## src/rtl/fifo_pkg.sv

```systemverilog
`default_nettype none
// ============================================================================
// Module  : fifo_pkg
// Purpose : Shared definitions for the async FIFO pointer blocks. Holds the
//           default address width, the derived pointer width and the Gray
//           conversion helpers. Both the write-side and read-side pointer
//           blocks import this package.
// Helpers : bin2gray(), gray2bin() operate on FN_WIDTH bits. Callers
//           zero-extend narrower pointers and cast the result back down.
//           Zero upper bits do not change the low bits of either conversion.
// Revision: 1.0 - initial release
// ============================================================================
package fifo_pkg;

  localparam int ADDR_WIDTH = 4;
  localparam int PTR_WIDTH  = ADDR_WIDTH + 1;
  localparam int FN_WIDTH   = 32;

  function automatic logic [FN_WIDTH-1:0] bin2gray(input logic [FN_WIDTH-1:0] b);
    return b ^ (b >> 1);
  endfunction

  // Each binary bit is the XOR of all Gray bits at or above it.
  function automatic logic [FN_WIDTH-1:0] gray2bin(input logic [FN_WIDTH-1:0] g);
    logic [FN_WIDTH-1:0] b;
    b[FN_WIDTH-1] = g[FN_WIDTH-1];
    for (int i = FN_WIDTH - 2; i >= 0; i--) begin
      b[i] = b[i+1] ^ g[i];
    end
    return b;
  endfunction

endpackage
`default_nettype wire

```

## src/rtl/fifo_wptr_full_if.sv

```systemverilog
`default_nettype none
// ============================================================================
// Module  : fifo_wptr_full_if
// Purpose : Write-domain bundle between the producer/RAM side and the
//           write-pointer/full block.
// Signals : winc           producer write request
//           rptr_gray_sync read pointer (Gray), already synchronized
//           waddr          RAM write address
//           wen            RAM write enable
//           wptr_gray      registered Gray write pointer to the read domain
//           full           registered full flag
//           overflow       sticky write-while-full flag
//           almost_full    registered occupancy threshold flag
// Modports: master - producer / surrounding logic
//           slave  - fifo_wptr_full
// Revision: 1.0 - initial release
// ============================================================================
interface fifo_wptr_full_if #(
  parameter int ADDR_WIDTH = fifo_pkg::ADDR_WIDTH
);
  import fifo_pkg::*;

  localparam int PTR_W = ADDR_WIDTH + 1;

  logic                  winc;
  logic [PTR_W-1:0]      rptr_gray_sync;
  logic [ADDR_WIDTH-1:0] waddr;
  logic                  wen;
  logic [PTR_W-1:0]      wptr_gray;
  logic                  full;
  logic                  overflow;
  logic                  almost_full;

  modport master (
    output winc, rptr_gray_sync,
    input  waddr, wen, wptr_gray, full, overflow, almost_full
  );

  modport slave (
    input  winc, rptr_gray_sync,
    output waddr, wen, wptr_gray, full, overflow, almost_full
  );

endinterface
`default_nettype wire

```

## src/rtl/gray_to_bin.sv

```systemverilog
`default_nettype none
// ============================================================================
// Module  : gray_to_bin
// Purpose : Combinational Gray-to-binary converter, WIDTH bits.
// Ports   : gray_i  in   WIDTH  Gray-coded value
//           bin_o   out  WIDTH  binary equivalent
// Revision: 1.0 - initial release
// ============================================================================
module gray_to_bin
  import fifo_pkg::*;
#(
  parameter int WIDTH = PTR_WIDTH
) (
  input  wire logic [WIDTH-1:0] gray_i,
  output logic      [WIDTH-1:0] bin_o
);

  assign bin_o = WIDTH'(gray2bin(FN_WIDTH'(gray_i)));

endmodule
`default_nettype wire

```

## src/rtl/fifo_wptr_full.sv

```systemverilog
`default_nettype none
// ============================================================================
// Module  : fifo_wptr_full
// Purpose : Write-domain pointer and full-flag generator for the async FIFO
//           between the UART and the system side. Keeps the binary write
//           pointer, drives the RAM write address/enable, publishes a
//           registered Gray write pointer and derives full from the
//           synchronized read pointer.
// Ports   : clk      in  write-domain clock
//           reset_n  in  asynchronous active-low reset
//           bus      fifo_wptr_full_if.slave (winc, rptr_gray_sync in;
//                    waddr, wen, wptr_gray, full, overflow, almost_full out)
// Macro   : FIFO_ALMOST_FULL_EN - enables the registered almost_full flag
//           (occupancy >= AFULL_THRESH). Undefined: almost_full tied low.
// Revision: 1.0 - initial release
// ============================================================================
module fifo_wptr_full #(
  parameter int ADDR_WIDTH   = fifo_pkg::ADDR_WIDTH,
  parameter int AFULL_THRESH = 14
) (
  input wire logic        clk,
  input wire logic        reset_n,
  fifo_wptr_full_if.slave bus
);
  import fifo_pkg::*;

  localparam int PTR_W = ADDR_WIDTH + 1;

  // The full compare flips the top two Gray bits; the threshold must be
  // reachable by an occupancy of at most one full FIFO.
  if (ADDR_WIDTH < 2 || AFULL_THRESH > (1 << ADDR_WIDTH)) begin : g_param_check
    $error("fifo_wptr_full: ADDR_WIDTH must be >= 2 and AFULL_THRESH <= depth");
  end

  logic [PTR_W-1:0] wbin_q, wbin_d;
  logic [PTR_W-1:0] wgray_q, wgray_d;
  logic [PTR_W-1:0] rptr_wrapped;
  logic             full_q, full_d;
  logic             ovf_q, ovf_d;
  logic             wen;

  // Write enable uses the registered flag, so a write coinciding with a
  // read-pointer advance while full is still rejected that cycle.
  assign wen     = bus.winc & ~full_q;
  assign wbin_d  = wbin_q + {{ADDR_WIDTH{1'b0}}, wen};
  assign wgray_d = PTR_W'(bin2gray(FN_WIDTH'(wbin_d)));

  // In Gray code, "read pointer plus one depth" is the read pointer with the
  // two MSBs inverted; equality means the writer is exactly one lap ahead.
  assign rptr_wrapped = {~bus.rptr_gray_sync[PTR_W-1:PTR_W-2],
                          bus.rptr_gray_sync[PTR_W-3:0]};
  assign full_d = (wgray_d == rptr_wrapped);
  assign ovf_d  = ovf_q | (bus.winc & full_q);

  always_ff @(posedge clk or negedge reset_n) begin
    if (!reset_n) begin
      wbin_q  <= '0;
      wgray_q <= '0;
      full_q  <= 1'b0;
      ovf_q   <= 1'b0;
    end else begin
      wbin_q  <= wbin_d;
      wgray_q <= wgray_d;
      full_q  <= full_d;
      ovf_q   <= ovf_d;
    end
  end

  assign bus.waddr     = wbin_q[ADDR_WIDTH-1:0];
  assign bus.wen       = wen;
  assign bus.wptr_gray = wgray_q;
  assign bus.full      = full_q;
  assign bus.overflow  = ovf_q;

`ifdef FIFO_ALMOST_FULL_EN
  logic [PTR_W-1:0] rbin;
  logic [PTR_W-1:0] level;
  logic             afull_q, afull_d;

  gray_to_bin #(
    .WIDTH (PTR_W)
  ) u_gray_to_bin (
    .gray_i (bus.rptr_gray_sync),
    .bin_o  (rbin)
  );

  // Modular difference is the true occupancy while it stays within one lap.
  assign level   = wbin_d - rbin;
  assign afull_d = (level >= PTR_W'(AFULL_THRESH));

  always_ff @(posedge clk or negedge reset_n) begin
    if (!reset_n) begin
      afull_q <= 1'b0;
    end else begin
      afull_q <= afull_d;
    end
  end

  assign bus.almost_full = afull_q;
`else
  assign bus.almost_full = 1'b0;
`endif

endmodule
`default_nettype wire
```

## src/flat_wrapper.sv

```systemverilog
// flat-port wrapper written by rule: the top's interface ports become plain ports
module fifo_wptr_full_flat import fifo_pkg::*;
#(
  parameter int ADDR_WIDTH   = fifo_pkg::ADDR_WIDTH,
  parameter int AFULL_THRESH = 14
)
  (clk, reset_n, bus_winc, bus_rptr_gray_sync, bus_waddr, bus_wen, bus_wptr_gray, bus_full, bus_overflow, bus_almost_full);
  fifo_wptr_full_if #(.ADDR_WIDTH(ADDR_WIDTH)) bus_i ();
  input wire logic clk;
  input wire logic reset_n;
  input wire logic [$bits(bus_i.winc)-1:0] bus_winc;
  input wire logic [$bits(bus_i.rptr_gray_sync)-1:0] bus_rptr_gray_sync;
  output wire logic [$bits(bus_i.waddr)-1:0] bus_waddr;
  output wire logic [$bits(bus_i.wen)-1:0] bus_wen;
  output wire logic [$bits(bus_i.wptr_gray)-1:0] bus_wptr_gray;
  output wire logic [$bits(bus_i.full)-1:0] bus_full;
  output wire logic [$bits(bus_i.overflow)-1:0] bus_overflow;
  output wire logic [$bits(bus_i.almost_full)-1:0] bus_almost_full;
  assign bus_i.winc = bus_winc;
  assign bus_i.rptr_gray_sync = bus_rptr_gray_sync;
  assign bus_waddr = bus_i.waddr;
  assign bus_wen = bus_i.wen;
  assign bus_wptr_gray = bus_i.wptr_gray;
  assign bus_full = bus_i.full;
  assign bus_overflow = bus_i.overflow;
  assign bus_almost_full = bus_i.almost_full;
  fifo_wptr_full #(.ADDR_WIDTH(ADDR_WIDTH), .AFULL_THRESH(AFULL_THRESH)) u_core (.clk(clk), .reset_n(reset_n), .bus(bus_i));
endmodule
```

## config.mk

```make
export PLATFORM = asap7
export DESIGN_NAME = fifo_wptr_full_flat
export DESIGN_NICKNAME = d
export VERILOG_FILES = /design/src/rtl/fifo_pkg.sv /design/src/rtl/fifo_wptr_full_if.sv /design/src/rtl/gray_to_bin.sv /design/src/rtl/fifo_wptr_full.sv /design/src/flat_wrapper.sv
export SDC_FILE = /design/constraint.sdc
export NUM_CORES = 1
export LEC_CHECK = 0
export ABC_AREA = 1
export BUFFER_PORTS_ARGS = -buffer_cell BUFx2_ASAP7_75t_R
export CORE_MARGIN = 1
export CORE_UTILIZATION = 45
export CORNER = BC
export CTS_CLUSTER_DIAMETER = 5
export DETAILED_ROUTE_END_ITERATION = 10
export GPL_ROUTABILITY_DRIVEN = 0
export GPL_TIMING_DRIVEN = 0
export PLACE_DENSITY = 0.77
export SLEW_MARGIN = 20
export SYNTH_ARGS = -nofsm -noshare
export SYNTH_HDL_FRONTEND = slang
export SYNTH_SLANG_ARGS = --single-unit
export TNS_END_PERCENT = 1
```

## constraint.sdc

```tcl
# times in ps, capacitances in fF
create_clock -name clk -period 260 [get_ports clk]
set_clock_uncertainty 15 [all_clocks]
set_input_delay 52 -clock clk [delete_from_list [all_inputs] [get_ports clk]]
set_output_delay 52 -clock clk [all_outputs]
set_load 2 [all_outputs]
```

## asap7_excerpts/config.mk

```make
# Excerpt of asap7/config.mk
# A value set with ?= is a default, which the design's own settings replace.
export DONT_USE_CELLS          = *x1p*_ASAP7* *xp*_ASAP7*
export DONT_USE_CELLS          += SDF* ICG*
export PLACE_DENSITY ?= 0.60
export MIN_ROUTING_LAYER       ?= M2
export MIN_CLK_ROUTING_LAYER   ?= M4
export MAX_ROUTING_LAYER       ?= M7
```

## asap7_excerpts/tech.lef

```lef
# Excerpt of asap7/lef/asap7_tech_1x_201209.lef
LAYER M1
  TYPE ROUTING ;
  DIRECTION VERTICAL ;
  PITCH 0.036 ;
  WIDTH 0.018 ;
END M1
LAYER M2
  TYPE ROUTING ;
  DIRECTION HORIZONTAL ;
  WIDTH 0.018 ;
  PITCH 0.045 0.036 ;
END M2
LAYER M3
  TYPE ROUTING ;
  DIRECTION VERTICAL ;
  PITCH 0.036 ;
  WIDTH 0.018 ;
END M3
LAYER M4
  TYPE ROUTING ;
  DIRECTION HORIZONTAL ;
  PITCH 0.048 ;
  WIDTH 0.024 ;
END M4
LAYER M5
  TYPE ROUTING ;
  DIRECTION VERTICAL ;
  PITCH 0.048 ;
  WIDTH 0.024 ;
END M5
LAYER M6
  TYPE ROUTING ;
  DIRECTION HORIZONTAL ;
  PITCH 0.064 ;
  WIDTH 0.032 ;
END M6
LAYER M7
  TYPE ROUTING ;
  DIRECTION VERTICAL ;
  PITCH 0.064 ;
  WIDTH 0.032 ;
  TYPE ROUTING ;
  DIRECTION VERTICAL ;
END M7
# Excerpt of asap7/lef/asap7sc7p5t_28_R_1x_220121a.lef
SITE asap7sc7p5t
  CLASS CORE ;
  SIZE 0.054 BY 0.270 ;
END asap7sc7p5t
```

## asap7_excerpts/setRC.tcl

```tcl
# Excerpt of asap7/setRC.tcl
# kohm/um and fF/um, for estimates until the routed wires are extracted.
set_layer_rc -layer M2 -resistance 4.62311E-02 -capacitance 1.84542E-01
set_layer_rc -layer M3 -resistance 3.63251E-02 -capacitance 1.53955E-01
set_layer_rc -layer M4 -resistance 2.03083E-02 -capacitance 1.89434E-01
set_layer_rc -layer M5 -resistance 1.93005E-02 -capacitance 1.71593E-01
set_layer_rc -layer M6 -resistance 1.18619E-02 -capacitance 1.76146E-01
set_layer_rc -layer M7 -resistance 1.25311E-02 -capacitance 1.47030E-01
set_wire_rc -signal -resistance 3.23151E-02 -capacitance 1.73323E-01
set_wire_rc -clock -resistance 5.13971E-02 -capacitance 1.44549E-01
```

## asap7_excerpts/cells.lib

```liberty
/* Excerpt of the cell library that the flow read, with its values unchanged. It holds, for a
   selection of cell families, the type with the most total area after synthesis of the first run.
   Some cells of the worst setup path after synthesis of the first run are included. Delay tables
   are given for some arcs of that path. The other tables are samples, cut to their first index
   points. All files have the units and conditions of the first. Other cells, attributes and tables
   are omitted. */
/* asap7/lib/NLDM/asap7sc7p5t_AO_RVT_FF_nldm_211120.lib.gz */
library (asap7sc7p5t_AO_RVT_FF_nldm_211120) {
  delay_model : table_lookup;
  capacitive_load_unit (1,ff);
  leakage_power_unit : "1pW";
  time_unit : "1ps";
  voltage_unit : "1V";
  nom_temperature : 0;
  nom_voltage : 0.77;
  operating_conditions (PVT_0P77V_0C) {
    process : 1;
    temperature : 0;
    voltage : 0.77;
  }
  lu_table_template (delay_template_7x7_x1) {
    variable_1 : input_net_transition;
    variable_2 : total_output_net_capacitance;
  }
  cell (AOI21x1_ASAP7_75t_R) {
    area : 0.11664;
    leakage_power () {
      value : 80.7926;
    }
    pin (Y) {
      direction : output;
      function : "(!A1 * !B) + (!A2 * !B)";
      max_capacitance : 23.04;
      timing () {
        related_pin : "A2";
        timing_sense : negative_unate;
        timing_type : combinational;
        cell_rise (delay_template_7x7_x1) {
          index_1 ("5, 10, 20, 40, 80, 160, 320");
          index_2 ("0.36, 0.72, 1.44, 2.88, 5.76, 11.52, 23.04");
          values ( \
            "6.61904, 7.57595, 9.43794, 13.1391, 20.4504, 35.0378, 64.2007", \
            "7.76555, 8.77546, 10.6628, 14.3608, 21.6687, 36.3202, 65.4578", \
            "9.39493, 10.5845, 12.7651, 16.7629, 24.143, 38.7732, 67.8957", \
            "11.7534, 13.1869, 15.8286, 20.4805, 28.7235, 43.594, 72.5818", \
            "15.2158, 17.0023, 20.3459, 26.1667, 36.0269, 52.7429, 82.5106", \
            "20.6427, 22.9044, 27.1395, 34.3163, 46.5634, 66.3428, 100.886", \
            "29.273, 32.1719, 37.6842, 47.0505, 62.379, 87.3435, 128.041" \
          );
        }
      }
    }
    pin (A1) {
      direction : input;
      capacitance : 1.23979;
    }
    pin (A2) {
      direction : input;
      capacitance : 1.08977;
    }
    pin (B) {
      direction : input;
      capacitance : 1.24162;
    }
  }
}
/* asap7/lib/NLDM/asap7sc7p5t_SIMPLE_RVT_FF_nldm_211120.lib.gz */
library (asap7sc7p5t_SIMPLE_RVT_FF_nldm_250407) {
  lu_table_template (delay_template_7x7) {
    variable_1 : input_net_transition;
    variable_2 : total_output_net_capacitance;
  }
  cell (NAND2x1_ASAP7_75t_R) {
    area : 0.08748;
    cell_leakage_power : 73.0228;
    leakage_power () {
      value : 73.0228;
    }
    pin (Y) {
      direction : output;
      function : "(!A) + (!B)";
      max_capacitance : 46.08;
    }
    pin (A) {
      direction : input;
      capacitance : 1.07898;
    }
    pin (B) {
      direction : input;
      capacitance : 1.08055;
    }
  }
  cell (NAND2x2_ASAP7_75t_R) {
    area : 0.1458;
    pin (Y) {
      direction : output;
      function : "(!A) + (!B)";
      max_capacitance : 92.16;
      timing () {
        related_pin : "B";
        timing_sense : negative_unate;
        timing_type : combinational;
        cell_rise (delay_template_7x7) {
          index_1 ("5, 10, 20, 40, 80, 160, 320");
          index_2 ("1.44, 2.88, 5.76, 11.52, 23.04, 46.08, 92.16");
          values ( \
            "6.34255, 8.44249, 12.4331, 20.1678, 35.4578, 65.9191, 126.773", \
            "7.92297, 10.0419, 14.0515, 21.8378, 37.182, 67.673, 128.519", \
            "10.1703, 12.9648, 17.418, 25.23, 40.6147, 71.1516, 132.055", \
            "13.4707, 17.103, 22.9483, 32.1045, 47.5638, 78.1597, 139.102", \
            "18.4065, 23.1983, 30.8732, 42.9056, 61.3501, 92.3147, 153.208", \
            "26.0384, 32.2279, 42.4121, 58.3301, 82.613, 119.963, 181.664", \
            "38.362, 46.5426, 59.8287, 80.7345, 113.105, 162.384, 237.035" \
          );
        }
      }
    }
    pin (A) {
      direction : input;
      capacitance : 2.09909;
    }
    pin (B) {
      direction : input;
      capacitance : 2.22176;
    }
  }
}
/* asap7/lib/NLDM/asap7sc7p5t_SEQ_RVT_FF_nldm_220123.lib */
library (asap7sc7p5t_SEQ_RVT_FF_nldm_220123) {
  lu_table_template (delay_template_7x7) {
    variable_1 : input_net_transition;
    variable_2 : total_output_net_capacitance;
  }
  power_lut_template (passive_power_template_7x1) {
    variable_1 : input_transition_time;
  }
  cell (DFFASRHQNx1_ASAP7_75t_R) {
    area : 0.37908;
    leakage_power () {
      value : 190.671;
    }
    pin (QN) {
      direction : output;
      function : "IQN";
      max_capacitance : 46.08;
      timing () {
        related_pin : "CLK";
        timing_sense : non_unate;
        timing_type : rising_edge;
        cell_fall (delay_template_7x7) {
          index_1 ("5, 10, 20, 40, 80, 160, 320");
          index_2 ("0.72, 1.44, 2.88, 5.76, 11.52, 23.04, 46.08");
          values ( \
            "36.5224, 40.4407, 46.7566, 56.3899, 71.9257, 99.6584, 153.253", \
            "38.0546, 41.9779, 48.2945, 57.9249, 73.4601, 101.169, 154.744", \
            "40.8568, 44.7739, 51.0991, 60.73, 76.2625, 103.966, 157.508", \
            "45.0069, 48.9207, 55.2367, 64.8754, 80.4174, 108.155, 161.747", \
            "50.5199, 54.4289, 60.7485, 70.3828, 85.9414, 113.695, 167.257", \
            "57.7569, 61.6462, 67.9493, 77.5765, 93.1119, 120.851, 174.49", \
            "66.8251, 70.6945, 76.9778, 86.5942, 102.135, 129.85, 183.41" \
          );
        }
      }
    }
    pin (CLK) {
      direction : input;
      capacitance : 0.503152;
      internal_power () {
        when : "(!D * !RESETN * !SETN * !QN)";
        rise_power (passive_power_template_7x1) {
          index_1 ("5, 10, 20");
          values ( \
            "0.3345, 0.32966, 0.324972" \
          );
        }
      }
    }
    pin (D) {
      direction : input;
      capacitance : 0.623429;
    }
    pin (RESETN) {
      direction : input;
      capacitance : 0.802909;
    }
    pin (SETN) {
      direction : input;
      capacitance : 1.16446;
    }
    ff (IQN,IQNN) {
      clear : "!SETN";
      clocked_on : "CLK";
      next_state : "!D";
      preset : "!RESETN";
    }
  }
}
```

## Use of the excerpt's cells after synthesis of the first run

Instances and area:

| cell type | count | area of all instances (µm²) |
|---|---|---|
| DFFASRHQNx1 | 11 | 4.170 |
| AOI21x1 | 10 | 1.166 |
| NAND2x1 | 12 | 1.050 |
| NAND2x2 | 1 | 0.146 |
| other types (17) | 57 | 5.511 |
| all cells | 91 | 12.043 |

## Worst setup path after synthesis of the first run, arc by arc

Ideal clock, no wire load.

| start of the path | value |
|---|---|
| path kind | flip-flop to flip-flop |
| clock arrival at the launching flip-flop | 0.0 ps |

Arcs:

| cell type | pins | edges | slew at the input (ps) | fanout | load capacitance (fF) | cell delay (ps) |
|---|---|---|---|---|---|---|
| DFFASRHQNx1 | CLK to QN | rise to fall | 0.0 | 5 | 6.18 | 56.0 |
| NAND2x2 | B to Y | fall to rise | 42.4 | 7 | 8.86 | 28.4 |
| NOR3x2 | A to Y | rise to fall | 36.0 | 6 | 6.84 | 22.1 |
| AOI21x1 | A2 to Y | fall to rise | 27.7 | 3 | 3.21 | 19.1 |
| NAND2x1 | B to Y | rise to fall | 26.7 | 2 | 2.29 | 13.2 |
| AOI21x1 | A1 to Y | fall to rise | 17.5 | 1 | 1.10 | 10.4 |
| NOR2x1 | B to Y | rise to fall | 13.9 | 1 | 1.36 | 9.7 |
| NOR3x1 | C to Y | fall to rise | 12.3 | 1 | 0.62 | 9.9 |

| at the end point | value |
|---|---|
| arrival | 168.9 ps |
| required time | 229.9 ps |
| slack | 61.0 ps |

==> results of run 1 <==
kinds of logic (layout without fill, tap and decap cells):
kind of cell | after synthesis | after routing
and+or+nand+nor | 29 | 29
buffers and inverters | 24 | 47
AOI/OAI and AO/OA | 22 | 22
DFF | 11 | 11
xor gates and xnor gates | 3 | 3
other | 2 | 12
metrics by stage:
stage	power (mW)	util (%)	setup slack (ps)	area [sq um]	hold slack (ps)
finish	0.523	61.0	44.1	15.2	6.56
CTS	0.527	61.0	44.1	15.2	6.66
global route	0.547	61.0	37.8	15.2	5.58
global placement	0.480	59.8	43.9	14.9	31.0
detailed placement	0.486	59.8	42.2	14.9	31.1
floorplan	0.422	-	61.0	12.5	20.1
layout make-up:
type	count	share of cell area, %
Tap cell	36	6.90
Inverter	19	6.52
Clock buffer	4	1.92
Sequential cell	11	27.4
Multi-Input combinational cell	54	41.9
Tie cell	12	3.45
Timing Repair Buffer	19	9.11
Buffer	5	2.78
worst max-delay path by stage:
| stage | to | startpoint | slack, ps | cells after the start |
|---|---|---|---|---|
| after floorplan | u_core.bus.full | u_core.bus.full | 61 | 7 |
| after global placement | u_core.bus.full | bus_winc | 44 | 8 |
| after detailed placement | u_core.bus.full | bus_winc | 42 | 8 |
| after CTS | bus_wen | u_core.bus.full | 44 | 3 |
| after global routing | bus_wen | u_core.bus.full | 38 | 3 |
| final | bus_wen | u_core.bus.full | 44 | 3 |
synthesized netlist by cell type:
library cell | n | area share [%]
NAND2x1 | 12 | 8.7
INVx6 | 1 | 0.97
INVx3 | 2 | 1.2
BUFx2 | 3 | 1.8
NOR3x2 | 1 | 2.4
AO21x1 | 1 | 0.73
AOI211x1 | 2 | 2.9
TIEHIx1 | 1 | 0.36
XOR2x2 | 3 | 4.0
INVx1 | 14 | 5.1
INVx2 | 2 | 0.97
OAI21x1 | 9 | 8.7
NAND3x1 | 4 | 5.3
AOI21x1 | 10 | 9.7
NOR3x1 | 2 | 2.7
DFFASRHQNx1 | 11 | 35
BUFx3 | 1 | 0.73
BUFx4f | 1 | 0.97
TIELOx1 | 1 | 0.36
NAND2x2 | 1 | 1.2
NOR2x1 | 9 | 6.5
critical path, delay by kind of cell, from the launching register on:
family        cells  cell delay [ps]
flops             1               62
buf+inv           2               25
simple gates      1               30
flip-flops by register name, indices dropped and copies added, names as in the netlist:
name	cells
u_core.bus.wptr_gray	4
u_core.bus.full	1
u_core.bus.overflow	1
u_core.wbin_q	5
per-layer routing:
metal	part of all wire [%]	vias to the layer above	track usage, %
M3	48	39	10.7
M4	8.2	14	1.24
M7	0	-	0
M2	37	433	11.7
M1	-	330	-
M5	6.6	0	3.63
M6	0	0	0
where the power goes:
group          total [mW]  switching (mW)  internal [mW]
Clock              0.0411          0.0207         0.0204
Combinational       0.353           0.222          0.131
Sequential          0.129          0.0172          0.112
==> metrics.txt, run 1 <==
largest net degree at the start of global routing=12; Inst Count DP=156; cells along the critical path=NAND2x2 -> INVx1 -> BUFx2; Register Area=4.17 sq um; cts repair resizes=0; M3 WL=94 microns; post-synthesis compound-gate area fraction=22.0%; Multi-input gate area=6.37 sq um; number of synthesis warnings=1; average wire per standard cell=1.23 microns; unrepaired setup endpoints after global routing=false; launch point of the worst reg-to-reg path=u_core.bus.full; vias in the first global route=813; Cells after Synth=91; Clk pin slew, worst setup/hold paths=15 ps; CTS sink count=11; die width=7.17 microns; CTS Buf Count=3; flops & latches, synth=11; Ports=21; first-pass detailed-route iteration total=2; drt total wl=196 microns; status=completed; Bufs on Longest Clock Path=2; kind of critical path=reg -> out; Mapped Area=12.0 sq um; Detailed Place HPWL=169 microns; Synth Area per Inst=0.132 sq um; Die Y=7.17 microns; Initial Utilization=48.3%; via count=816; port bufs=19; setup tns final=0 ps; Worst Tran Pin Value=51.5 ps; diode count=0; final setup fails=0; final cell count without fillers=160; largest family of logic cells by synthesized area=simple AND/OR/NAND/NOR gates; Seq/Total Area, Yosys=34.6%; Cell Rows=18; total track usage=5.54%; final period utilization=83.0%; r2r setup slk=47 ps; H-tree Lvls=1; GRT overflow=0; Area growth, synth to finish=26.3%; LEAKAGE=6.80 nW; Worst Setup Start Kind=flip-flop; simple-gate share of the synthesized area=26.9%; Post-DRT Antenna Nets=0; max cap viols=0; Req. time, crit path=193 ps; Worst Path Arrival=149 ps; fmax=4630 MHz; HP Class=in -> async; CTS tree=built; xor-xnor portion of the synthesized cell area=4.00%; DR vias/cell=5.10; CP max stage delay=62 ps; power per standard cell area=34400 nW/um^2; nets@finish=133; Setup Fix Bufs, Post-CTS=0; commonest non-fill, non-tap cell in the layout=BUFx2; first-pass GRT wire length=352 microns; layout cell share with drive strength beyond 1=30.6%; critical path endpoint category=output port; max_slew headroom=83.9%; Final Hold Vio Count=0; M2 wire length=72 microns; VDD IR-drop max=0.0145 V; commonest cells after routing, fill and taps aside=BUFx2 (26), INVx1 (14), NAND2x1 (12), DFFASRHQNx1 (11), TIEHIx1 (11); core area=24.9 sq um; Max stage delay cell, worst path=DFFASRHQNx1; Die Area=51.5 sq um; final slew viol count=0; Remaining DRCs=0; Worst-Skew Late Latency=29 ps; shortest period the worst path allows=216 ps; fillers=144; post-synth cell types=21; # hold bufs at CTS=0; r2r worst-path depth=7; initial drt markers=14; critical path peak fanout=7; reg-to-reg endpoint=u_core.bus.full; Root Buffer=BUFx2; M4 Wirelength=16 microns; adder-cell area share of the yosys netlist=0%
(Power assumes the default switching activity.)
==> run 2: changes to the inputs <==
Settings changed: ABC_AREA 1 to 0, PLACE_DENSITY 0.77 to 0.79.
Clock period 260 ps to 210 ps, I/O delays scaled along.
==> metrics.txt, run 2 <==
initial drt markers=2; largest area contributor in the netlist=DFFASRHQNx1; Detailed Place HPWL=126 microns; cts repair resizes=0; number of synthesis warnings=1; fmax=5200 MHz; fin util=64.5%; die width=6.56 microns; Post-DRT Antenna Nets=0; top post-synthesis cells by count=INVx1 (12), DFFASRHQNx1 (11), XNOR2x1 (6); Design Area, Final=12.5 sq um; max cap viols=0; critical path endpoint category=flip-flop; DR vias/cell=4.88; M4 Wirelength=20 microns; xor-xnor portion of the synthesized cell area=16.4%; Synth Area per Inst=0.144 sq um; largest family of logic cells by synthesized area=simple AND/OR/NAND/NOR gates; launch point of the worst reg-to-reg path=u_core.wbin_q[0]; Place WS=19.2 ps; LEAKAGE=6.34 nW; unrepaired setup endpoints after global routing=false; Remaining DRCs=0; Die Area=43.0 sq um; post-synth cell types=23; kind of critical path=reg -> reg; Mapped Area=9.36 sq um; Top reg by flops=u_core.wbin_q; Cells after Synth=65; Die Y=6.56 microns; simple-gate share of the synthesized area=21.7%; Max stage delay cell, worst path=DFFASRHQNx1; CTS Buf Count=3; r2r setup slk=18 ps; largest net degree at the start of global routing=12; power per standard cell area=41900 nW/um^2; nets@finish=108; diode count=0; Register Area=4.17 sq um; Worst Path Arrival=195 ps; port bufs=19; CTS sink count=11; post-synthesis compound-gate area fraction=8.72%; placed cell areas=12.1 sq um; HP Class=in -> async; final setup fails=0; Seq/Total Area, Yosys=44.5%; adder-cell area share of the yosys netlist=0%; Initial Utilization=48.3%; GRT overflow=0; CP max stage delay=55 ps; Req. time, crit path=213 ps; drt total wl=150 microns; reg-to-reg endpoint=u_core.bus.full; cells along the critical path=OR2x2 -> OR4x1 -> AOI21x1 -> OR4x1 -> AND4x2; CP Launch Point=u_core.wbin_q[0]; critical path's most frequent cell=OR4x1; vias in the first global route=644; core area=19.4 sq um; Cell Rows=16; shortest period the worst path allows=192 ps; fillers=111; final slew viol count=0; M2 wire length=43 microns; average wire per standard cell=1.15 microns; async set or reset register ratio after synthesis=100%; Overall Power=0.523 mW; Multi-input gate area=4.37 sq um; Top Metal Used=M5; VDD IR-drop max=0.0100 V; Worst Tran Pin Value=43.2 ps; Area contributors post-synth=DFFASRHQNx1 (45%), XNOR2x1 (11%), INVx1 (5.6%); Top FF cell, synth=DFFASRHQNx1; Root Buffer=BUFx2; commonest non-fill, non-tap cell in the layout=BUFx2; critical path peak fanout=5; Setup Fix Bufs, Post-CTS=0; status=completed; setup tns final=0 ps; total track usage=4.71%; first-pass GRT wire length=253 microns; Worst-Skew Late Latency=30 ps; CTS tree=built; first-pass detailed-route iteration total=2; M3 WL=75 microns; r2r worst-path depth=5; Synth top area share=44.5%; final cell count without fillers=131; H-tree Lvls=1; Clk pin slew, worst setup/hold paths=15 ps; via count=639; final hold slack=8.09 ps; Bufs on Longest Clock Path=2; Worst Setup Start Kind=flip-flop; number of flip-flops in the largest register=5; Area growth, synth to finish=33.3%; most numerous cell in the Yosys netlist=INVx1; layout cell share with drive strength beyond 1=41.4%; setup ws final=17.6 ps; final period utilization=91.6%; Inst Count DP=126; Ports=21; flops & latches, synth=11; commonest cells after routing, fill and taps aside=BUFx2 (25), INVx1 (12), DFFASRHQNx1 (11), TIEHIx1 (11), XNOR2x1 (6); max_slew headroom=86.5%; Final Hold Vio Count=0
run 2: per-layer routing:
metal / GRT usage, % / vias to the layer above
M5: 2.94 / 0
M1: - / 254
M6: 0 / 0
M4: 2.08 / 15
M3: 9.58 / 40
M2: 8.60 / 330
M7: 0 / -
run 2: area by class of cell:
cell class                 instances  area share [%]
sequential                        11            33.4
tie                               12            4.21
inverter                          14            5.26
buffer                             1           0.584
timing repair buffer              20            11.7
clock buffer                       4            2.34
multi-input combinational         37            35.0
tap                               32            7.48
run 2: worst max path at each step:
stage                       to  slack [ps]  depth (start not counted)
6_report       u_core.bus.full          18                          5
3_3_place_gp   u_core.bus.full          21                          5
4_1_cts        u_core.bus.full          17                          5
3_5_place_dp   u_core.bus.full          19                          5
2_1_floorplan  u_core.bus.full          28                          5
5_1_grt        u_core.bus.full          13                          5
run 2: kinds of logic after synthesis:
group / after synthesis
other: 2
AOI/OAI and AO/OA: 8
DFF: 11
and+or+nand+nor: 20
xor gates and xnor gates: 9
buffers and inverters: 15
run 2: worst max-delay path, delay by kind of cell, from the launching register on:
family | cells | cell delay, ps
AOI/OAI and AO/OA | 1 | 13
DFF | 1 | 55
and+or+nand+nor | 4 | 97
run 2: timing repair:
item,in CTS,in global routing
endpoints found under the setup margin,0,0
hold buffers,1,0
hold endpoints to repair,11,0
run 2: power breakdown:
| part | switching, mW | leakage [nW] | internal [mW] | total [mW] |
|---|---|---|---|---|
| clock | 0.0263 | 0.174 | 0.0252 | 0.0516 |
| combinational | 0.137 | 4.87 | 0.158 | 0.295 |
| sequential | 0.0364 | 1.30 | 0.140 | 0.176 |
==> run 3: changes to the inputs <==
Settings changed: ABC_AREA 0 to 1, PLACE_DENSITY 0.79 to unset, PLACE_DENSITY_LB_ADDON set to 0.1.
==> metrics.txt, run 3 (synthesized netlist as in run 1, its figures left out) <==
power per standard cell area=42100 nW/um^2; CP max stage delay=50 ps; Detailed Place HPWL=157 microns; Overall Power=0.647 mW; critical path peak fanout=7; M3 WL=82 microns; Final Hold Vio Count=0; Die Y=7.17 microns; critical path endpoint category=flip-flop; Root Buffer=BUFx2; layout cell share with drive strength beyond 1=31.7%; final cell count without fillers=162; core area=24.9 sq um; via count=810; commonest cells after routing, fill and taps aside=BUFx2 (27), INVx1 (14), NAND2x1 (12), DFFASRHQNx1 (11), TIEHIx1 (11); M2 wire length=73 microns; vias in the first global route=774; Worst-Skew Late Latency=29 ps; CP delay by family, top=simple AND/OR/NAND/NOR gates; diode count=0; Remaining DRCs=0; H-tree Lvls=1; Initial Utilization=48.3%; kind of critical path=reg -> reg; M4 Wirelength=17 microns; Worst Tran Pin Value=45.6 ps; HP Class=in -> async; Req. time, crit path=212 ps; Bufs on Longest Clock Path=2; LEAKAGE=6.99 nW; critical path's most frequent cell=AOI21x1; die width=7.17 microns; Ports=21; Clk pin slew, worst setup/hold paths=15 ps; CTS sink count=11; Top reg by flops=u_core.wbin_q; unrepaired setup endpoints after global routing=false; Worst Setup Start Kind=flip-flop; shortest period the worst path allows=197 ps; CTS Buf Count=3; drt total wl=182 microns; max cap viols=0; DR vias/cell=5.00; GRT overflow=0; Die Area=51.5 sq um; first-pass GRT wire length=317 microns; Area growth, synth to finish=27.6%; status=completed; critical path depth in cells=7; cells along the critical path=NAND2x2 -> NOR3x2 -> AOI21x1 -> NAND2x1 -> AOI21x1 -> NOR2x1 -> NOR3x1; Top Metal Used=M5; average wire per standard cell=1.12 microns; port bufs=19; worst path bufs/invs=0; commonest non-fill, non-tap cell in the layout=BUFx2; Post-DRT Antenna Nets=0; Worst Path Arrival=199 ps; final period utilization=93.7%; fmax=5080 MHz; Max stage delay cell, worst path=DFFASRHQNx1; total track usage=4.95%; r2r worst-path depth=7; number of flip-flops in the largest register=5; fillers=150; VDD IR-drop max=0.0174 V; final setup fails=0; cts repair resizes=0; final slew viol count=0; first-pass detailed-route iteration total=2; largest net degree at the start of global routing=12; max_slew headroom=85.8%; Cell Rows=18; CTS tree=built; nets@finish=135; initial drt markers=20; Inst Count DP=156
## run 3: cell types whose count changed in the layout (fill, tap and decap cells not counted), sizes merged, moves of 5 or more
| cell | change |
|---|---|
| NAND2 | +11 |
| OAI21 | +9 |
| XNOR2 | -9 |
| AOI21 | +8 |
| NOR2 | +7 |
| AND4 | -5 |
| BUF | +5 |
| INV | +5 |
## run 3: layout make-up
| class | count | area [sq um] | area share (%) |
|---|---|---|---|
| Timing Repair Buffer | 21 | 1.55 | 10.1 |
| Inverter | 19 | 0.991 | 6.45 |
| Tie cell | 12 | 0.525 | 3.42 |
| Multi-Input combinational cell | 54 | 6.37 | 41.5 |
| Clock buffer | 4 | 0.292 | 1.90 |
| Sequential cell | 11 | 4.17 | 27.1 |
| Tap cell | 36 | 1.05 | 6.83 |
| Buffer | 5 | 0.423 | 2.75 |
## run 3: path summary, 6_finish.rpt
kind,startpoint,endpoint,slack (ps)
max in group asynchronous,reset_n,u_core.bus.wptr_gray[0],161
min,reset_n,u_core.bus.wptr_gray[3],8
min reg2reg,u_core.bus.overflow,u_core.bus.overflow,31
min in group clk,bus_winc,u_core.bus.overflow,19
max,u_core.bus.full,u_core.bus.full,13
max reg2reg,u_core.bus.full,u_core.bus.full,13
## run 3: through the flow
step           worst slack, ps  cell area (sq um)  util (%)  hold slack [ps]  TNS, ps
6_report                  13.2               15.4      61.6             8.01        0
5_1_grt                   8.28               15.4      61.6             8.79        0
4_1_cts                   14.4               15.4      61.6             8.40        0
3_5_place_dp             -1.57               14.9      59.8             31.0    -1.57
2_1_floorplan             11.0               12.5         -             10.1        0
3_3_place_gp            -0.380               14.9      59.8             31.3   -0.380
## run 3: timing repair
action | 4_1_cts | 5_1_grt
setup buffers | 1 | 0
hold endpoints to repair | 11 | 0
hold buffers | 1 | 0
endpoints found under the setup margin | 1 | 0
## run 3: layer usage
metal  vias up  global-route usage, %
M6           0                      0
M5           0                   2.62
M1         334                      -
M7           -                      0
M3          29                   8.93
M2         437                   11.0
M4          10                   1.99
## run 3: power breakdown
part / switching, mW / total, mW / internal, mW / leakage (nW)
clock: 0.0256 / 0.0509 / 0.0252 / 0.174
combinational: 0.274 / 0.439 / 0.164 / 5.52
sequential: 0.0181 / 0.157 / 0.139 / 1.30
